==> src/rtl/btc_job_loader.sv <==
// ----------------------------------------------------------------------------
// btc_job_loader
//
// Upstream job feeder for the mining core. Collects a 20-word (80-byte) block
// header into a shadow buffer over a valid/ready stream, then copies it into
// the active header registers and pulses start once the core is idle. A new
// header can be streamed in while the current one is being mined.
//
// Ports:
//   clk, arst_n              clock, asynchronous active-low reset
//   s_valid/s_ready/s_data   header word stream, s_last marks word 19
//   abort                    discard the shadow header (active job untouched)
//   core_done                core idle flag
//   start                    one-cycle start pulse to the core
//   version .. nonce_in      active header words 0..19
//   job_pending              shadow buffer holds a complete header
//   frame_err                one-cycle pulse after a header is dropped
//   jobs_launched            wrapping count of start pulses
// ----------------------------------------------------------------------------
module btc_job_loader #(
    parameter int unsigned JOB_CNT_W = 16
) (
    input  logic                 clk,
    input  logic                 arst_n,
    input  logic                 s_valid,
    output logic                 s_ready,
    input  logic [31:0]          s_data,
    input  logic                 s_last,
    input  logic                 abort,
    input  logic                 core_done,
    output logic                 start,
    output logic [31:0]          version,
    output logic [31:0]          previous_hash_0,
    output logic [31:0]          previous_hash_1,
    output logic [31:0]          previous_hash_2,
    output logic [31:0]          previous_hash_3,
    output logic [31:0]          previous_hash_4,
    output logic [31:0]          previous_hash_5,
    output logic [31:0]          previous_hash_6,
    output logic [31:0]          previous_hash_7,
    output logic [31:0]          merkle_root_0,
    output logic [31:0]          merkle_root_1,
    output logic [31:0]          merkle_root_2,
    output logic [31:0]          merkle_root_3,
    output logic [31:0]          merkle_root_4,
    output logic [31:0]          merkle_root_5,
    output logic [31:0]          merkle_root_6,
    output logic [31:0]          merkle_root_7,
    output logic [31:0]          btime,
    output logic [31:0]          bits,
    output logic [31:0]          nonce_in,
    output logic                 job_pending,
    output logic                 frame_err,
    output logic [JOB_CNT_W-1:0] jobs_launched
);

    localparam int unsigned NumWords = 20;

    typedef enum logic [1:0] {
        LIdle,
        LStart,
        LWait
    } lstate_e;

    lstate_e state_q, state_d;

    logic [4:0]  wcnt_q, wcnt_d;
    logic [31:0] shadow_q [NumWords];
    logic [31:0] active_q [NumWords];
    logic        frame_err_q, frame_err_d;
    logic [JOB_CNT_W-1:0] jobs_q;

    logic accept;
    logic frame_bad;
    logic copy;

    assign job_pending = (wcnt_q == 5'd20);
    assign s_ready     = !job_pending && !abort;
    assign accept      = s_valid && s_ready;
    // s_last must be set on exactly the word landing at index 19.
    assign frame_bad   = (s_last != (wcnt_q == 5'd19));

    // Launch FSM
    always_comb begin
        state_d = state_q;
        copy    = 1'b0;
        unique case (state_q)
            LIdle: begin
                if (job_pending && core_done) begin
                    copy    = 1'b1;
                    state_d = LStart;
                end
            end
            LStart: state_d = LWait;
            // Wait for the core to drop its stale done before re-arming.
            LWait: begin
                if (!core_done) begin
                    state_d = LIdle;
                end
            end
            default: state_d = LIdle;
        endcase
    end

    // Fill counter; a copy consumes the shadow and takes priority over abort.
    always_comb begin
        wcnt_d      = wcnt_q;
        frame_err_d = 1'b0;
        if (copy || abort) begin
            wcnt_d = 5'd0;
        end else if (accept) begin
            if (frame_bad) begin
                wcnt_d      = 5'd0;
                frame_err_d = 1'b1;
            end else begin
                wcnt_d = wcnt_q + 5'd1;
            end
        end
    end

    always_ff @(posedge clk or negedge arst_n) begin
        if (!arst_n) begin
            state_q     <= LIdle;
            wcnt_q      <= 5'd0;
            frame_err_q <= 1'b0;
            jobs_q      <= '0;
        end else begin
            state_q     <= state_d;
            wcnt_q      <= wcnt_d;
            frame_err_q <= frame_err_d;
            if (state_q == LStart) begin
                jobs_q <= jobs_q + JOB_CNT_W'(1);
            end
        end
    end

    // Shadow contents are only meaningful below wcnt, so no reset is needed.
    always_ff @(posedge clk) begin
        for (int i = 0; i < NumWords; i++) begin
            if (accept && (wcnt_q == 5'(i))) begin
                shadow_q[i] <= s_data;
            end
        end
    end

    always_ff @(posedge clk or negedge arst_n) begin
        if (!arst_n) begin
            for (int i = 0; i < NumWords; i++) begin
                active_q[i] <= 32'd0;
            end
        end else if (copy) begin
            for (int i = 0; i < NumWords; i++) begin
                active_q[i] <= shadow_q[i];
            end
        end
    end

    assign start         = (state_q == LStart);
    assign frame_err     = frame_err_q;
    assign jobs_launched = jobs_q;

    assign version         = active_q[0];
    assign previous_hash_0 = active_q[1];
    assign previous_hash_1 = active_q[2];
    assign previous_hash_2 = active_q[3];
    assign previous_hash_3 = active_q[4];
    assign previous_hash_4 = active_q[5];
    assign previous_hash_5 = active_q[6];
    assign previous_hash_6 = active_q[7];
    assign previous_hash_7 = active_q[8];
    assign merkle_root_0   = active_q[9];
    assign merkle_root_1   = active_q[10];
    assign merkle_root_2   = active_q[11];
    assign merkle_root_3   = active_q[12];
    assign merkle_root_4   = active_q[13];
    assign merkle_root_5   = active_q[14];
    assign merkle_root_6   = active_q[15];
    assign merkle_root_7   = active_q[16];
    assign btime           = active_q[17];
    assign bits            = active_q[18];
    assign nonce_in        = active_q[19];

endmodule

==> config.mk <==
export PLATFORM = asap7
export DESIGN_NAME = btc_job_loader
export DESIGN_NICKNAME = d
export VERILOG_FILES = /design/src/rtl/btc_job_loader.sv
export SDC_FILE = /design/constraint.sdc
export NUM_CORES = 2
export LEC_CHECK = 0
export ABC_CLOCK_PERIOD_IN_PS = 280
export BUFFER_PORTS_ARGS = -buffer_cell BUFx2_ASAP7_75t_R
export CAP_MARGIN = 10
export CORE_MARGIN = 2.5
export CORE_UTILIZATION = 53
export CORNER = TC
export CTS_CLUSTER_SIZE = 40
export DETAILED_ROUTE_END_ITERATION = 6
export PLACE_DENSITY = 0.78
export SLEW_MARGIN = 5
export SYNTH_ARGS = -nofsm -noshare
export SYNTH_HDL_FRONTEND = slang
export SYNTH_SLANG_ARGS = --single-unit
==> constraint.sdc <==
# times in ps, capacitances in fF
create_clock -name clk -period 280 [get_ports clk]
set_input_delay 42 -clock clk [delete_from_list [all_inputs] [get_ports clk]]
set_output_delay 42 -clock clk [all_outputs]
set_load 3 [all_outputs]
# == After elaboration in Yosys (flattened, before gate mapping) ==
# Memory sizes are Yosys's and may differ from the RTL's. A register that Yosys moved wholly into a read port is not among the register bits.
# Index checks and enable logic that the tools add are counted.
# word_totals
regBits,24
latchBits,0
ramBits,640
mem_bits_ro,0
out_inout_bits,660
word_cells,209
mem_count,1
# classes
add_sub_neg,2
n_mul,0
n_div,0
order_cmp,0
n_eq_ne,25
shift,0
n_mux,108
n_bitwise,0
reduce_logical,69
# memory_table
name,words,width,read_ports,rd_clocked_by_memory_dff,write_ports,line,source
shadow_q,20,32,20,20,1,68,logic [31:0] shadow_q [NumWords];
# op_table
operator,count
32-bit 2-to-1 mux,19
32-bit OR reduction,19
5-bit 2-to-1 mux,22
1-bit 2-to-1 mux,64
5-bit by 4-bit == test with 1-bit output (second input constant),8
5-bit == test (second input constant),5
1-bit logical AND,23
1-bit logical NOT,22
5-bit by 3-bit == test with 1-bit output (second input constant),4
16-bit by 1-bit adder with 16-bit output (second input constant),1
5-bit by 2-bit == test with 1-bit output (second input constant),2
2-bit case mux with 3 select lines,1
5-bit by 1-bit adder with 5-bit output (second input constant),1
5-bit by 1-bit == test with 1-bit output (second input constant),1
5-bit logical NOT,1
2-bit 2-to-1 mux,2
2-bit != test (second input constant),2
2-bit by 1-bit == test with 1-bit output (second input constant),1
2-bit == test (second input constant),1
2-bit logical NOT,1
2-bit AND reduction,1
2-bit nonzero test,1
1-bit logical OR,1
1-bit != test,1

# == Longest topological paths before layout ==
# logic_depth
depth_word,27
ltp_mapped,9
depth_no_buf,5

# == Least setup slack after synthesis ==
# No wires, ideal clock.
# synth_timing
path_type,register to register
start,register jobs_q[3] (netlist: jobs_launched[3])
end,register jobs_q[15] (netlist: jobs_launched[15])
setup_ps,27.8
t_arrival_ps,285.0
t_required_ps,252.2
setup_slack_ps,-32.8
stages_incl_launch_ff,6
path_buffers,0
synth_period_minus_slack_ps,312.8
cell_sequence,DFFASRHQNx1 OR3x1 OR5x1 OR4x1 OR5x1 XNOR2x1
# synth_between
elab_chain_cells,1
# synth_lines
element,line,source
start: declaration,71,logic [JOB_CNT_W-1:0] jobs_q;
start signal: assignment,132,jobs_q <= jobs_q + JOB_CNT_W'(1);
16-bit by 1-bit adder with 16-bit output,132,
# Every way passes these cells.
# A chain may end at the register's enable or synchronous reset.

# == Final worst setup path ==
# layout_timing
start,register wcnt_q[4]
end,output port s_ready
# layout_between
elab_chain_cells,3
# layout_lines
element,line,source
start: declaration,67,"logic [4:0] wcnt_q, wcnt_d;"
start signal: assignment,129,wcnt_q <= wcnt_d;
5-bit == test,77,assign job_pending = (wcnt_q == 5'd20);
1-bit logical NOT,78,assign s_ready = !job_pending && !abort;
1-bit logical AND,78,
end: declaration,26,"output logic s_ready,"
# Every way passes these cells.

==> reports/metrics.cfg <==
[run_status]
status=finished, violations left
violations=setup timing

[routing]
m2Wirelength_um=6400
wl_m4_um=3980
drt_iter0_drc=1301
dr.pass1.iters=4
dr_total_vias=52383
wl_per_cell_um=3.07
antenna_left=0
drc=0
drt_wl_total_um=21500
wl_m3_um=10400
via_per_inst=7.48

[floorplan]
dieWidth_um=42.4
dieArea_sq_um=1790
rows=137
start_util_pct=53.6
core_area_sq_um=1380
io_pins=698
die_y_um=42.4

[sta]
skew_ps=10.0
worstMarginPinSlew_ps=172
max-slew-margin-rel_pct=46.2
setup_viol=1262
timing.final.ws_setup_ps=-60.4
hold_slack_ps=12.6
clock.fmax_mhz=2940
finalMaxSlewViolations=0
hold_viol=0
fin_crit_ps=340
rsz0062_at_grt=true
post-route-period-util_pct=122
setup_tns_ps=-34323

[global_route]
grtUsageTotal_pct=13.1
grt_overflow=0
grt_first_pass_wirelength_um=28600
first_global_vias=43825
grt_max_degree=83

[critical_path]
path_class=reg2out
critical_path.cell_chain=BUFx6f > INVx4 > BUFx6f > AND5x2 > NOR2x2 > BUFx6f
cp_data_arrival_time_ps=298
crit_path_frequent_cell=BUFx6f
rr_worst_depth=11
cp-start-kind=register
r2r-start=state_q[1]
r2r_end=merkle_root_4[24]
end_kind=primary output
worstPathRequired_ps=238
worst-r2r-setup-slack_ps=-53
crit_slowest_cell=DFFASRHQNx1
cp_max_fo=5
cpPeakStageDelay_ps=64

[synthesis]
synth.area.top_cells=DFFASRHQNx1, DFFHQNx1, OA21x2
ys_seq_elements=1304
synth_cell_types=26
netlist_instances=4977
synth_top_area_share_pct=34.0
ys_warn_count=1
netlist_area_sq_um=740
yosys.area.top_type=DFFASRHQNx1
seq_area_frac_synth_pct=59.3
syn_avg_cell_area_sq_um=0.149

[final_layout]
regMostFlops=shadow_q
layout.nets=6643
largest_reg_flops=640
finalNonFillerCells=7001
n_fill_cell=5602
drive_gt1_share_pct=40.9
syn2layout_area_growth_pct=30.6
diodes=0

[placement]
place_hpwl_um=13600
dp_slack_ps=-18.3
gp_congestion=0.586
io_buffers=697
dp.cells=6617

[min_path]
hold_path.class=in2reg
hold_path_depth=3
whs_endpoint=shadow_q[0][15]
hp-start=s_data[15]

[clocking]
htreeDepth=3
insertion_delay_ps=106
cts-buffers-inserted=68
cts.clk_slew.worst_paths_ps=21
cts_tree=done
clk_path_buf_depth=3
clock_sinks=1304
cts-root-buf=BUFx8

[flow_run]
maxCapViolations=0

[pwr]
peakVddDrop_uv=12200
power_per_cell_area_nw_per_um2=9510
power_leakage_uw=1.02

layout make-up:
type	count	area, sq um	area share [%]
sequential	1304	438	45.4
multi-input combinational	2660	279	28.9
timing repair buffer	1240	151	15.6
inverter	667	29.3	3.03
tie	664	29.0	3.01
clock buffer	107	28.1	2.91
tap	343	10.0	1.04
clock inverter	16	1.40	0.145
power breakdown:
group | total (uW) | switching (uW) | internal [uW] | leakage, uW
sequential | 4600 | 185 | 4420 | 0.232
combinational | 537 | 319 | 218 | 0.746
clock | 4050 | 1920 | 2130 | 0.0451
total | 9190 | 2420 | 6760 | 1.02
worst max path at each step:
stage | to | slack (ps) | startpoint
after floorplan | jobs_launched[15] | -31 | jobs_launched[3]
after global placement | shadow_q[10][30] | -16 | wcnt_q[0]
after detailed placement | shadow_q[10][21] | -18 | wcnt_q[0]
after CTS | s_ready | -73 | wcnt_q[4]
after global routing | s_ready | -76 | wcnt_q[4]
final | s_ready | -60 | wcnt_q[4]
what timing repair did:
action	CTS	global route
setup buffers	46	52
gates cloned	79	88
resized for setup	516	741
pin swaps	10	16
hold buffers	21	0
endpoints found under the setup margin	1087	1301
endpoints found under the hold margin	317	0
synthesized netlist by cell type, drive strengths merged:
master     number
NOR2          523
AND4            6
OA21          769
OR2             4
AO32            2
NOR3            3
XNOR2          15
OR5             5
OAI21           3
BUF           346
AO21          516
AND5            2
TIEHI           1
DFFASRHQN     664
AND2           11
DFFHQN        640
AND3           10
INV           667
OA211           2
OR4             5
NAND2         773
OR3            10
cells in the final DEF (no fill, tap or decap), types with 13 or more instances in the layout:
cell type and count:
AO21x1 516, NOR2x1 476, NOR2x2 47, BUFx8 15, BUFx10 18, BUFx2 727
DFFHQNx1 640, BUFx4f 35, BUFx3 96, NAND2x2 501, BUFx6f 142, OA21x2 769
BUFx12f 232, DFFASRHQNx1 664, BUFx16f 69, NAND2x1 272, TIEHIx1 664, XNOR2x2 13
INVx1 664
per-layer routing:
metal	GRT usage (%)	part of all wire (%)
M4	6.19	18
M3	26.1	48
M6	0.128	0.14
M2	29.2	30
M5	2.75	3.3
M7	0	0
kinds of logic after synthesis:
logic type / after synthesis / synth area share, %
AND/OR/NAND/NOR: 1352 / 16.1
flip-flops: 1304 / 59.3
AO/OA/AOI/OAI: 1292 / 16.8
buffers and inverters: 1013 / 7.45
XOR/XNOR: 15 / 0.329
other: 1 / 0.00591
worst max-delay path, delay by kind of cell (launching register included):
family | cells | cell delay (ps)
flops | 1 | 64
simple gates | 2 | 59
buf+inv | 4 | 68
metrics by stage:
step	power (uW)	util, %	area [sq um]
floorplan	5020	-	774
global placement	5170	60.8	839
detailed placement	5170	60.8	839
CTS	9120	66.1	913
global route	9340	70.0	966
finish	9190	70.0	966
Note: power is estimated with default switching activity, not from simulation.
